## src/rtl/counter_ctrl_pkg.sv

```systemverilog
// Shared types and defaults for the counter command sequencer.
package counter_ctrl_pkg;

  localparam int unsigned N_DEF  = 8;
  localparam int unsigned LW_DEF = 4;

  typedef enum logic [1:0] {
    GOTO   = 2'd0,
    BOUNCE = 2'd1,
    HOLD   = 2'd2,
    RSVD   = 2'd3
  } cmd_mode_e;

  typedef enum logic [2:0] {
    ST_IDLE,
    ST_GOTO,
    ST_SEEK_LO,
    ST_B_UP,
    ST_B_DN,
    ST_FIN
  } state_e;

endpackage

```

## src/rtl/counter_seq_dir.sv

```systemverilog
// Enable/direction decode: move the counter toward target, stop on arrival.
module counter_seq_dir #(
  parameter int unsigned N = 8
) (
  input  logic [N-1:0] count,
  input  logic [N-1:0] target,
  output logic         en_c,
  output logic         up_c
);

  // Unsigned compare keeps the direction free of wrap-around.
  always_comb begin
    en_c = (count != target);
    up_c = (target > count);
  end

endmodule

```

## src/rtl/counter_seq_ctrl.sv

```systemverilog
// Command sequencer driving en/up_dn of an up/down counter (GOTO, BOUNCE, HOLD).
module counter_seq_ctrl
  import counter_ctrl_pkg::*;
#(
  parameter int unsigned N  = N_DEF,
  parameter int unsigned LW = LW_DEF
) (
  input  logic          clk,
  input  logic          rst_n,
  input  logic          cmd_valid,
  output logic          cmd_ready,
  input  logic [1:0]    cmd_mode,
  input  logic [N-1:0]  cmd_lo,
  input  logic [N-1:0]  cmd_hi,
  input  logic [LW-1:0] cmd_legs,
  input  logic          abort,
  input  logic [N-1:0]  count,
  output logic          en,
  output logic          up_dn,
  output logic          busy,
  output logic          done,
  output logic          err
);

  state_e        state, state_nx;
  cmd_mode_e     mode_c;
  logic [N-1:0]  lo_q, hi_q, target;
  logic [LW-1:0] legs_q, legs_nx;
  logic          up_q, err_q;
  logic          accept, illegal, dir_en, dir_up;

  assign mode_c  = cmd_mode_e'(cmd_mode);
  assign accept  = cmd_valid && (state == ST_IDLE) && !abort;
  assign illegal = (mode_c == RSVD) || ((mode_c == BOUNCE) && (cmd_lo >= cmd_hi));

  counter_seq_dir #(.N(N)) u_dir (
    .count  (count),
    .target (target),
    .en_c   (dir_en),
    .up_c   (dir_up)
  );

  always_comb begin
    state_nx  = state;
    legs_nx   = legs_q;
    en        = 1'b0;
    target    = (state == ST_B_UP) ? hi_q : lo_q;
    cmd_ready = (state == ST_IDLE);
    busy      = (state != ST_IDLE);
    done      = (state == ST_FIN);
    err       = err_q;
    case (state)
      ST_IDLE: begin
        if (accept && !illegal) begin
          case (mode_c)
            GOTO:    state_nx = (count == cmd_lo) ? ST_FIN : ST_GOTO;
            BOUNCE:  state_nx = ST_SEEK_LO;
            HOLD:    state_nx = ST_FIN;
            default: state_nx = ST_IDLE;
          endcase
        end
      end
      ST_GOTO: begin
        en = dir_en;
        if (!dir_en) state_nx = ST_FIN;
      end
      ST_SEEK_LO: begin
        en = dir_en;
        if (!dir_en) state_nx = (legs_q == '0) ? ST_FIN : ST_B_UP;
      end
      ST_B_UP, ST_B_DN: begin
        en = dir_en;
        // Each endpoint arrival completes one leg.
        if (!dir_en) begin
          legs_nx = legs_q - LW'(1);
          if (legs_q == LW'(1))     state_nx = ST_FIN;
          else if (state == ST_B_UP) state_nx = ST_B_DN;
          else                       state_nx = ST_B_UP;
        end
      end
      ST_FIN:  state_nx = ST_IDLE;
      default: state_nx = ST_IDLE;
    endcase
    if (abort && (state != ST_IDLE)) begin
      en       = 1'b0;
      legs_nx  = legs_q;
      state_nx = ST_IDLE;
    end
    // Direction holds its last driven value whenever the counter is idle.
    up_dn = en ? dir_up : up_q;
  end

  always_ff @(posedge clk or negedge rst_n) begin
    if (!rst_n) begin
      state  <= ST_IDLE;
      lo_q   <= '0;
      hi_q   <= '0;
      legs_q <= '0;
      up_q   <= 1'b1;
      err_q  <= 1'b0;
    end else begin
      state <= state_nx;
      up_q  <= up_dn;
      err_q <= accept && illegal;
      if (accept) begin
        lo_q   <= cmd_lo;
        hi_q   <= cmd_hi;
        legs_q <= cmd_legs;
      end else begin
        legs_q <= legs_nx;
      end
    end
  end

endmodule

```

## config.mk

```make
export PLATFORM = asap7
export DESIGN_NAME = counter_seq_ctrl
export DESIGN_NICKNAME = d
export VERILOG_FILES = /design/src/rtl/counter_ctrl_pkg.sv /design/src/rtl/counter_seq_dir.sv /design/src/rtl/counter_seq_ctrl.sv
export SDC_FILE = /design/constraint.sdc
export NUM_CORES = 1
export LEC_CHECK = 0
export BUFFER_PORTS_ARGS = -buffer_cell BUFx4_ASAP7_75t_R
export CORE_ASPECT_RATIO = 0.75
export CORE_MARGIN = 1
export CORE_UTILIZATION = 57
export CORNER = WC
export DETAILED_ROUTE_END_ITERATION = 8
export PLACE_DENSITY = 0.84
export SETUP_SLACK_MARGIN = 50.0
export SYNTH_ARGS = -nofsm -noshare
export SYNTH_HDL_FRONTEND = slang
export SYNTH_HIERARCHICAL = 1
export SYNTH_MINIMUM_KEEP_SIZE = 0
export SYNTH_SLANG_ARGS = --single-unit
```

## constraint.sdc

```tcl
# times in ps, capacitances in fF
create_clock -name clk -period 790 [get_ports clk]
set_input_delay 118.5 -clock clk [delete_from_list [all_inputs] [get_ports clk]]
set_output_delay 118.5 -clock clk [all_outputs]
set_load 1 [all_outputs]
```

## Word level (Yosys, flattened, before mapping)

Cells that the tools add are included.

| storage, ports and cells | value |
|---|---|
| register bits after elaboration | 25 |
| input port bits | 34 |

| operators by class | value |
|---|---|
| add/subtract/negate cells | 1 |
| mux-type cells | 19 |
| reductions and logical operators | 18 |
| eq/ne operators | 17 |
| magnitude comparators | 2 |

Operator list:

| cell | number |
|---|---|
| $mux W3 | 9 |
| $mux W4 | 4 |
| $pmux W3 S4 | 1 |
| $ne A3 B3 Y1 const B | 3 |
| $pmux W3 S3 | 1 |
| $eq A8 B8 Y1 | 1 |
| $ge A8 B8 Y1 | 1 |
| $gt A8 B8 Y1 | 1 |
| $mux W8 | 1 |
| $ne A8 B8 Y1 | 1 |
| $eq A3 B2 Y1 const B | 2 |
| $eq A3 B3 Y1 const B | 2 |
| $logic_and A1 B1 Y1 | 6 |
| $eq A2 B2 Y1 const B | 2 |
| $eq A4 B1 Y1 const B | 1 |
| $logic_not A4 Y1 | 1 |
| $ne A2 B2 Y1 const B | 2 |
| $reduce_and A4 Y1 | 1 |
| $reduce_or A4 Y1 | 1 |
| $sub A4 B1 Y4 const B | 1 |
| $eq A3 B1 Y1 const B | 1 |
| $logic_not A3 Y1 | 1 |
| $mux W1 | 3 |
| $ne A3 B1 Y1 const B | 1 |
| other kinds (8) | 9 |

## Depth between registers and ports, before layout

Gate-level depths: netlist of run 1.

| logic depth | value |
|---|---|
| word-level depth | 8 |
| mapped depth | 16 |

## By module

Netlist of run 1, hierarchy kept.

Modules (own cells, without submodules):

| module | instances | cells each | area each (µm²) | sequential area each (µm²) |
|---|---|---|---|---|
| counter_seq_ctrl | 1 | 185 | 24.888 | 9.477 |
| counter_seq_dir | 1 | 30 | 3.120 | 0.000 |

## Worst setup path before layout of run 1

No wires, ideal clock.

| path | value |
|---|---|
| path kind | reg2reg |
| start | reg state[2] |
| end | reg state[2] |
| cell stages (with the launch flop) | 16 |
| library setup time | 33.0 ps |
| path slack | 52.6 ps |
| arrival time | 704.4 ps |
| path through | DFFASRHQNx1 > INVx5 > OR3x1 > BUFx2 > AOI21x1 > XNOR2x1 > OA211x2 > OA211x2 > NAND2x2 > OA211x2 > BUFx6f > OR5x1 > AO21x2 > NAND2x2 > AO32x1 > BUFx3 |

RTL lines:

| item | RTL line | RTL |
|---|---|---|
| start, declared | counter_seq_ctrl.sv:25 | `state_e state, state_nx;` |
| start signal, assigned | counter_seq_ctrl.sv:102 | `state <= state_nx;` |
| $eq A3 B2 Y1 * | counter_seq_ctrl.sv:47 | `target = (state == ST_B_UP) ? hi_q : lo_q;` |
| $mux W8 * | counter_seq_ctrl.sv:47 |  |
| named net target[7] | counter_seq_ctrl.sv:27 | `logic [N-1:0] lo_q, hi_q, target;` |
| $ne A8 B8 Y1 * | counter_seq_dir.sv:13 | `en_c = (count != target);` |
| named net dir_en | counter_seq_ctrl.sv:30 | `logic accept, illegal, dir_en, dir_up;` |
| $ne A3 B3 Y1 (no line) | -- |  |
| $reduce_and A4 Y1 (no line) * | -- |  |

The timed path passes the listed nets; every way through them passes the cells marked *. The select of a mux whose other input is x is not followed.
A chain may end at the register's enable or synchronous reset.

## Final worst setup path of run 1

| path | value |
|---|---|
| start | reg state[0] |
| end | out up_dn |

RTL lines:

| item | RTL line | RTL |
|---|---|---|
| $eq A3 B2 Y1 | counter_seq_ctrl.sv:47 |  |
| $mux W8 | counter_seq_ctrl.sv:47 |  |
| named net target[4] | counter_seq_ctrl.sv:27 |  |
| $gt A8 B8 Y1 | counter_seq_dir.sv:14 | `up_c = (target > count);` |
| named net dir_up | counter_seq_ctrl.sv:30 |  |
| $mux W1 | counter_seq_ctrl.sv:90 | `up_dn = en ? dir_up : up_q;` |
| end, declared | counter_seq_ctrl.sv:19 | `output logic up_dn,` |

The timed path passes the listed nets, and every way through them passes these cells.

==> impl_metrics.yaml, run 1 <==
power_and_ir_drop:
  p_per_area_nw_per_um2: 6020
  p_leak_uw: 0.370
  vdd_ir_drop_max_mv: 2.72
synthesis:
  synth-seq-cells: 25
  syn_inst: 215
  ys_types: 36
  synth_common_cells: "INVx1 (29), AO21x1 (27), DFFASRHQNx1 (25), NOR2x1 (20), XNOR2x2 (14)"
  async_flop_share_pct: 100
  syn_area_um2: 28.0
  synth_warnings: 33
  ys.flop_type: "DFFASRHQNx1"
  synth_most_common_cell: "INVx1"
  yosysTopAreaCellShare_pct: 33.8
  yosysSeqAreaShare_pct: 33.8
  synth_area_leader_cell: "DFFASRHQNx1"
  syn_area_per_cell_um2: 0.130
  yosys-top-cells-area: "DFFASRHQNx1 (34%), AO21x1 (8.4%), XNOR2x2 (8.0%)"
grt:
  grt_pass1_wl_um: 932
  grt_pass1_vias: 2059
  gr-total-overflow: 0
  grt_max_degree: 27
  grtUsageTotal_pct: 8.85
floorplanning:
  fp.dieH_um: 8.07
  die_x_um: 10.1
  row_count: 22
  start_util_pct: 58.6
  coreArea_um2: 47.8
  io_pins: 40
  die-area_um2: 81.5
sta:
  fin_worst_skew_ps: 8.44
  slew_viol_final: 0
  setup_viol: 0
  finalHoldViolations: 0
  slew_headroom_pct: 37.6
  min_period_ps: 762
  rsz0062_at_grt: "true"
  worst-slew-pin-transition_ps: 200
  fin_setup_tns_ps: 0
  max_freq_ghz: 1.31
  period_share_pct: 96.5
clocking:
  cts_htree_levels: 1
  cts_tree: "built"
  clkSinkCount: 25
  postCtsHoldBufs: 0
  clock_latency_ps: 77
  path_clk_slew_ps: 71
  cts_made_buffers: 3
  cts_buffer_depth: 2
  root_buffer: "BUFx2"
detailed_routing:
  vias_per_cell: 6.56
  drcViolationCount: 0
  wire_per_inst_um: 1.69
  dr.pass1.iters: 4
  drt_iter0_markers: 37
  drt-total-wl_um: 575
  ant_nets: 0
  vias: 2236
layout:
  final_core_util_pct: 75.5
  n_fill_cell: 281
  syn_to_final_growth_pct: 28.8
  drive_gt1_share_pct: 43.1
  nets: 332
  n_antenna_cell: 0
placed_design:
  hpwl_um: 437
  globalplace.congestion: 0.607
  portBuffers: 39
critical_path:
  path_class: "flip-flop to primary output"
  critPathArrivalTime_ps: 644
  worstPathMaxFanout: 6
  cp-start-kind: "flip-flop"
  critPathRequiredTime_ps: 672
  regToRegSetupSlack_ps: 68
  end_kind: "primary output"
status:
  outcome: "finished clean"
worst_hold_path:
  min_path_type: "input port to async pin"
run:
  max-cap-violations: 0
routing by layer:
layer | GRT usage (%) | up-vias | wire length (µm)
M5 | 2.95 | 0 | 25
M1 | - | 860 | -
M2 | 21.1 | 1188 | 221
M7 | 0 | - | 0
M4 | 2.75 | 24 | 65
M3 | 16.7 | 164 | 262
M6 | 0 | 0 | 0
critical path, stage by stage (launching register included):
cell         delay, ps
DFFASRHQNx1        116
BUFx3               40
OR3x2               73
BUFx6f              40
BUFx6f              26
AOI21x1             23
AOI22x1             25
OA211x2             69
OA21x2              32
OA21x2              38
INVx2               12
NAND2x1             13
OA21x2              31
BUFx6f              27
registers in the layout, indices dropped and copies added, names as in the netlist:
name	flops
err	1
hi_q	8
legs_q	4
lo_q	8
state	3
up_q	1
layout by cell type, fill, tap and decap left out, drive strengths merged, types with 10 or more instances in the layout:
cell type	instances
XNOR2	16
NAND2	10
INV	32
NOR2	20
AOI21	10
AO21	28
TIEHI	25
BUF	65
AND2	14
DFFASRHQN	25
final timing paths:
check | startpoint | end | depth (start not counted)
worst min-delay path | rst_n | err$_DFF_PN0_ | 1
worst max-delay path | state[0]$_DFFE_PN0P_ | up_dn | 13
min in group clk | cmd_mode[0] | err$_DFF_PN0_ | 2
worst max register to register | state[1]$_DFFE_PN0P_ | state[2]$_DFFE_PN0P_ | 15
worst min register to register | hi_q[1]$_DFFE_PN0P_ | hi_q[1]$_DFFE_PN0P_ | 2
max in group asynchronous | rst_n | up_q$_DFF_PN1_ | 1
report_power, final:
| group | internal [µW] | switching, µW | leakage (µW) | total, µW |
|---|---|---|---|---|
| logic | 80.5 | 61.3 | 0.307 | 142 |
| registers | 50.1 | 11.7 | 0.0590 | 61.8 |
| clock network | 3.67 | 9.45 | 0.00424 | 13.1 |
| total | 134 | 82.4 | 0.370 | 217 |
final cells by class:
class	instances	area (µm²)	area share [%]
sequential	25	9.48	26.3
clock buffer	3	0.219	0.606
clock inverter	1	0.0875	0.243
inverter	31	1.47	4.08
multi-input combinational	150	16.4	45.6
tie	25	1.09	3.03
timing repair buffer	62	5.99	16.6
tap	44	1.28	3.56
cell families after synthesis:
| logic type | count (synthesis) | share of synthesized area, % |
|---|---|---|
| AOI/OAI and AO/OA | 65 | 25.0 |
| and+or+nand+nor | 63 | 20.9 |
| buffers and inverters | 39 | 7.76 |
| DFF | 25 | 33.8 |
| xor gates and xnor gates | 19 | 11.0 |
| adders and majority gates | 3 | 1.41 |
| other | 1 | 0.156 |
stage by stage:
stage | worst slack (ps) | cell area, µm² | hold slack (ps) | total power (µW) | std cells
floorplan | 52.6 | 29.1 | 75.7 | 165 | 239
global placement | 70.7 | 33.8 | 107 | 181 | 317
detailed placement | 60.7 | 33.8 | 104 | 183 | 317
CTS | 31.3 | 35.6 | 41.9 | 211 | 336
global route | 11.4 | 36.1 | 39.8 | 224 | 341
finish | 27.9 | 36.1 | 40.4 | 217 | 341
timing repair:
action                     CTS  global route
setup buffers               15             5
setup endpoints to repair    2             2
pin swaps                   13             9
resized for setup           10             3
Power figures use the tool's default switching activity.
==> inputs of run 2 (changes only) <==
--- a/config.mk
+++ b/config.mk
@@ -5,6 +5,7 @@
 export SDC_FILE = /design/constraint.sdc
 export NUM_CORES = 1
 export LEC_CHECK = 0
+export ABC_AREA = 1
 export BUFFER_PORTS_ARGS = -buffer_cell BUFx4_ASAP7_75t_R
 export CORE_ASPECT_RATIO = 0.75
 export CORE_MARGIN = 1
==> run 2 against run 1 <==
Net effect: flip-flop and latch count is the same; sequential share of layout area decreased by 2.1 points; clock skew increased by 2.2 ps.
==> impl_metrics.yaml, run 2 <==
power_and_ir_drop:
  total_power_uw: 221
  vdd_ir_drop_max_mv: 2.61
  p_per_area_nw_per_um2: 5630
  p_leak_uw: 0.380
synthesis:
  syn_area_per_cell_um2: 0.124
  synth-seq-cells: 25
  syn_inst: 254
  yosys-top-cells-area: "DFFASRHQNx1 (30%), NOR2x1 (9.8%), AO21x1 (7.5%)"
  syn_area_um2: 31.4
  ys_types: 34
  synth_area_leader_cell: "DFFASRHQNx1"
  synth_common_cells: "INVx1 (38), NOR2x1 (35), AO21x1 (27), DFFASRHQNx1 (25), NAND2x1 (22)"
  synth_warnings: 33
  yosysSeqAreaShare_pct: 30.2
  async_flop_share_pct: 100
  yosysTopAreaCellShare_pct: 30.2
  synth_most_common_cell: "INVx1"
  ys.flop_type: "DFFASRHQNx1"
clocking:
  clock_latency_ps: 76
  cts_htree_levels: 1
  root_buffer: "BUFx2"
  cts_made_buffers: 3
  cts_buffer_depth: 2
  clkSinkCount: 25
  path_clk_slew_ps: 69
  cts_tree: "built"
sta:
  rsz0062_at_grt: "true"
  setup_viol: 0
  worst-slew-pin-transition_ps: 180
  fin_worst_skew_ps: 10.7
  slew_headroom_pct: 43.7
  max_freq_ghz: 1.28
  min_period_ps: 782
  finalHoldViolations: 0
  period_share_pct: 99.0
  slew_viol_final: 0
  worst_slack_ps: 7.69
detailed_routing:
  vias_per_cell: 6.17
  drcViolationCount: 0
  wire_per_inst_um: 1.57
  ant_nets: 0
  wl_m3_um: 279
  drt-total-wl_um: 600
  drt_iter0_markers: 38
  m4WireLength_um: 64
  wl_m2_um: 236
  vias: 2352
  dr.pass1.iters: 4
placed_design:
  portBuffers: 39
  dpl_cell_area_um2: 37.3
  globalplace.congestion: 0.563
  dpl_worst_slack_ps: 34.8
  hpwl_um: 466
critical_path:
  r2r_cells: 17
  cp_cell_sequence: "NOR2x2 > NAND2x2 > OAI21x1 > BUFx3 > NAND2x1 > NAND2x1 > NOR2x1 > NAND2x1 > NOR2x1 > INVx1 > INVx2 > OR4x1 > INVx2 > NOR2x1 > AO21x1 > BUFx4f"
  slowest_stage: "DFFASRHQNx1"
  path_class: "flip-flop to primary output"
  critPathArrivalTime_ps: 664
  end_kind: "primary output"
  cp-start-kind: "flip-flop"
  r2r-end: "legs_q[1]$_DFFE_PN0P_"
  worstPathMaxFanout: 6
  crit_start: "state[0]$_DFFE_PN0P_"
  rr_startpoint: "state[2]$_DFFE_PN0P_"
  regToRegSetupSlack_ps: 179
  cp-endpoint: "up_dn"
  critPathRequiredTime_ps: 672
  slowest_delay_ps: 133
layout:
  final_core_util_pct: 73.9
  syn_to_final_growth_pct: 24.7
  n_antenna_cell: 0
  drive_gt1_share_pct: 31.3
  fin_area_um2: 39.1
  reg_top3: "hi_q x8, lo_q x8, legs_q x4"
  nets: 370
  final_common_cell: "BUFx4"
  layout_common_cells: "BUFx4 (38), NOR2x1 (36), INVx1 (35)"
floorplanning:
  die-area_um2: 89.1
  die_x_um: 10.6
  start_util_pct: 59.2
  io_pins: 40
  fp.dieH_um: 8.43
  coreArea_um2: 53.0
  row_count: 23
grt:
  grt_pass1_vias: 2222
  gr-total-overflow: 0
  grt_pass1_wl_um: 988
  grt_max_degree: 38
  grtUsageTotal_pct: 8.67
run:
  max-cap-violations: 0
worst_hold_path:
  min_path_type: "input port to async pin"
status:
  outcome: "finished clean"
==> run 2: changes by cell type in the layout (fill, tap and decap cells not counted), sizes merged, moves of 3 or more <==
cell	delta
AND2	-10
AOI21	+3
BUF	-3
INV	+12
NAND2	+17
NOR2	+20
OA21	-4
OA211	-6
OAI21	+19
OAI22	+3
OR3	-3
XNOR2	-6
==> run 2: worst min path at each step <==
stage | from | endpoint | slack (ps) | cells after the start
after floorplan | rst_n | up_q$_DFF_PN1_ | 76 | 0
after global placement | legs_q[2]$_DFFE_PN0P_ | legs_q[2]$_DFFE_PN0P_ | 96 | 1
after detailed placement | legs_q[2]$_DFFE_PN0P_ | legs_q[2]$_DFFE_PN0P_ | 97 | 1
after CTS | rst_n | state[1]$_DFFE_PN0P_ | 43 | 1
after global routing | rst_n | lo_q[3]$_DFFE_PN0P_ | 41 | 1
final | rst_n | state[1]$_DFFE_PN0P_ | 42 | 1
==> run 2: what timing repair did <==
item                                   in CTS  in global routing
gates cloned                                2                  0
endpoints found under the hold margin       0                  0
hold buffers                                0                  0
setup buffers                              15                  1
gates resized for setup                     6                  0
pin swaps                                  17                  2
setup endpoints to repair                   2                  2
==> run 2: power by group <==
part           internal [µW]  switching, µW  total (µW)
Clock                   4.03           8.70        12.7
Combinational           69.9           74.8         145
Sequential              49.6           13.1        62.7
Total                    124           96.6         221
==> run 2: layer usage <==
metal	vias to the layer above	global-route usage [%]	part of all wire, %
M5	0	2.18	3.3
M4	22	2.56	11
M1	956	-	-
M7	-	0	0
M2	1234	20.6	39
M6	0	0	0
M3	140	17.0	47
==> run 2: final cells by class <==
cell class	count	area, µm²
multi-input combinational	179	19.4
fill	281	13.8
sequential	25	9.48
timing repair buffer	58	5.41
inverter	44	2.16
tap	46	1.34
tie	25	1.09
clock buffer	4	0.292
==> run 2: worst max-delay path: cells and delay by family (launching register included) <==
kind	cells	cell delay (ps)
and+or+nand+nor	9	258
DFF	1	133
buffers and inverters	5	119
AOI/OAI and AO/OA	2	75
==> run 2: cells by family (layout without fill, tap and decap cells) <==
kind of cell | count (synthesis) | in the layout | synth area share [%]
adder cells (fa/ha/maj) | 2 | 2 | 0.836
buffers and inverters | 51 | 106 | 8.87
AO/OA/AOI/OAI | 75 | 75 | 26.2
AND/OR/NAND/NOR | 85 | 87 | 26.0
XOR/XNOR | 15 | 15 | 7.76
other | 1 | 25 | 0.139
flip-flops | 25 | 25 | 30.2
==> run 2: metrics by stage <==
step	TNS, ps	hold WS, ps	cells
5_1_grt	-10.4	40.9	381
6_report	0	41.7	381
2_1_floorplan	0	75.7	278
3_3_place_gp	0	95.8	359
3_5_place_dp	0	96.8	359
4_1_cts	0	42.6	380
==> inputs of run 3 (changes only) <==
--- a/config.mk
+++ b/config.mk
@@ -7,12 +7,15 @@
 export LEC_CHECK = 0
 export ABC_AREA = 1
 export BUFFER_PORTS_ARGS = -buffer_cell BUFx4_ASAP7_75t_R
+export CELL_PAD_IN_SITES_DETAIL_PLACEMENT = 0
+export CELL_PAD_IN_SITES_GLOBAL_PLACEMENT = 2
 export CORE_ASPECT_RATIO = 0.75
 export CORE_MARGIN = 1
-export CORE_UTILIZATION = 57
+export CORE_UTILIZATION = 37
 export CORNER = WC
 export DETAILED_ROUTE_END_ITERATION = 8
-export PLACE_DENSITY = 0.84
+export MAX_ROUTING_LAYER = M5
+export PLACE_DENSITY = 0.85
 export SETUP_SLACK_MARGIN = 50.0
 export SYNTH_ARGS = -nofsm -noshare
 export SYNTH_HDL_FRONTEND = slang
==> run 3 against run 2 <==
Net effect: global-route usage down 0.26 points; highest routed layer unchanged; utilization shrank 25 points; fmax is 0.24% lower; largest power group unchanged; register-to-register slack lost 29 ps; flip-flop and latch count unchanged; total power increased by 4.9%.
==> impl_metrics.yaml, run 3 (same netlist as run 2, synthesis figures left out) <==
placed_design:
  globalplace.congestion: 0.556
  dp_cells: 372
  dpl_worst_slack_ps: 34.5
  portBuffers: 39
  hpwl_um: 497
sta:
  slew_headroom_pct: 24.4
  fin_worst_skew_ps: 7.88
  min_period_ps: 784
  setup_viol: 0
  max_freq_ghz: 1.28
  slew_viol_final: 0
  worst_slack_ps: 5.81
  rsz0062_at_grt: "true"
  worst-slew-pin-transition_ps: 242
  finalHoldViolations: 0
  period_share_pct: 99.3
power_and_ir_drop:
  vdd_ir_drop_max_mv: 2.60
  p_sw_share_pct: 43.2
  power_frac_clock_pct: 5.6
  intPower_uw: 131
  total_power_uw: 231
  switchingPower_uw: 99.9
  combPwrFrac_pct: 67.4
  p_seq_share_pct: 26.9
  p_per_area_nw_per_um2: 5730
  p_leak_uw: 0.396
critical_path:
  cp_cell_sequence: "NOR2x2 > BUFx3 > AO21x1 > OAI21x1 > XNOR2x1 > NAND2x2 > INVx2 > NAND2x1 > NOR2x1 > INVx1 > INVx2 > OR4x1 > INVx2 > NOR2x1 > AO21x1 > BUFx4f"
  cp-start-kind: "flip-flop"
  slowest_delay_ps: 131
  worstPathMaxFanout: 5
  regToRegSetupSlack_ps: 150
  path_common_cell: "INVx2"
  path_class: "flip-flop to primary output"
  end_kind: "primary output"
  slowest_stage: "DFFASRHQNx1"
  critPathRequiredTime_ps: 672
  critPathArrivalTime_ps: 666
detailed_routing:
  ant_nets: 0
  vias: 2418
  drt_iter0_markers: 54
  vias_per_cell: 6.03
  wl_m3_um: 282
  drt-total-wl_um: 649
  wl_m2_um: 314
  top_layer: "M5"
  wire_per_inst_um: 1.62
  m4WireLength_um: 30
  drcViolationCount: 0
  dr.pass1.iters: 2
floorplanning:
  start_util_pct: 37.9
  fp.dieH_um: 9.98
  row_count: 29
  die-area_um2: 126
  io_pins: 40
  coreArea_um2: 82.9
  die_x_um: 12.6
grt:
  gr-total-overflow: 0
  grt_pass1_vias: 2272
  grt_max_degree: 26
  grt_pass1_wl_mm: 1.07
  grtUsageTotal_pct: 8.41
layout:
  stdcell_count: 401
  layout_common_cells: "BUFx4 (38), INVx1 (35), NOR2x1 (34)"
  final_common_cell: "BUFx4"
  syn_to_final_growth_pct: 28.7
  final_core_util_pct: 48.7
  drive_gt1_share_pct: 33.5
  n_antenna_cell: 0
  reg_top3: "hi_q x8, lo_q x8, legs_q x4"
  nets: 378
clocking:
  path_clk_slew_ps: 68
  clock_latency_ps: 76
  cts_htree_levels: 1
  cts_tree: "built"
  cts_made_buffers: 3
  postCtsHoldBufs: 0
  clkSinkCount: 25
  root_buffer: "BUFx2"
  cts_buffer_depth: 2
status:
  outcome: "finished clean"
worst_hold_path:
  min_path_type: "input port to async pin"
run:
  max-cap-violations: 0
-- run 3: power by group through the flow --
stage / Combinational [µW] / Clock [µW] / Sequential, µW
floorplan: 111 / 0 / 62.2
global placement: 131 / 0 / 63.5
detailed placement: 131 / 0 / 63.0
CTS: 152 / 13.6 / 62.3
global route: 164 / 14.2 / 63.4
finish: 156 / 13.1 / 62.3
-- run 3: critical path, delay by kind of cell, from the launching register on --
family,cells,cell delay (ps)
AO/OA/AOI/OAI,3,96
flip-flops,1,131
buffers and inverters,6,135
AND/OR/NAND/NOR,6,185
XOR/XNOR,1,41
-- run 3: area by class of cell --
class,instances,area [µm²]
fillers,483,42.5
repair buffers,66,6.17
clock buffers,4,0.292
well taps,58,1.69
inverters,44,2.17
multi-input cells,179,19.5
flip-flops and latches,25,9.48
tie cells,25,1.09
-- run 3: path summary, 6_finish.rpt --
| check | end | depth (start not counted) | from |
|---|---|---|---|
| worst max-delay path | up_dn | 16 | state[0]$_DFFE_PN0P_ |
| min in group clk | legs_q[2]$_DFFE_PN0P_ | 3 | cmd_legs[2] |
| worst min-delay path | state[0]$_DFFE_PN0P_ | 1 | rst_n |
| worst max register to register | state[1]$_DFFE_PN0P_ | 17 | state[0]$_DFFE_PN0P_ |
| max in group asynchronous | up_q$_DFF_PN1_ | 1 | rst_n |
| worst min register to register | legs_q[2]$_DFFE_PN0P_ | 1 | legs_q[2]$_DFFE_PN0P_ |
-- run 3: routing by layer --
| layer | global-route usage, % | up-vias |
|---|---|---|
| M4 | 0.779 | 22 |
| M1 | - | 972 |
| M2 | 17.0 | 1325 |
| M6 | - | 0 |
| M7 | - | - |
| M5 | 1.81 | 0 |
| M3 | 11.9 | 99 |
-- run 3: repair_timing --
| item | 4_1_cts | 5_1_grt |
|---|---|---|
| gates resized for setup | 8 | 2 |
| gates cloned | 2 | 0 |
| setup buffers | 17 | 6 |
| endpoints found under the setup margin | 2 | 2 |
| pin swaps | 19 | 6 |
-- run 3: through the flow --
step / setup TNS (ps) / hold WS, ps / area (µm²)
3_5_place_dp: 0 / 97.5 / 37.7
2_1_floorplan: 0 / 75.7 / 32.4
5_1_grt: -20.4 / 41.9 / 40.4
3_3_place_gp: 0 / 97.0 / 37.7
6_report: 0 / 42.1 / 40.4
4_1_cts: -7.90 / 44.4 / 39.9
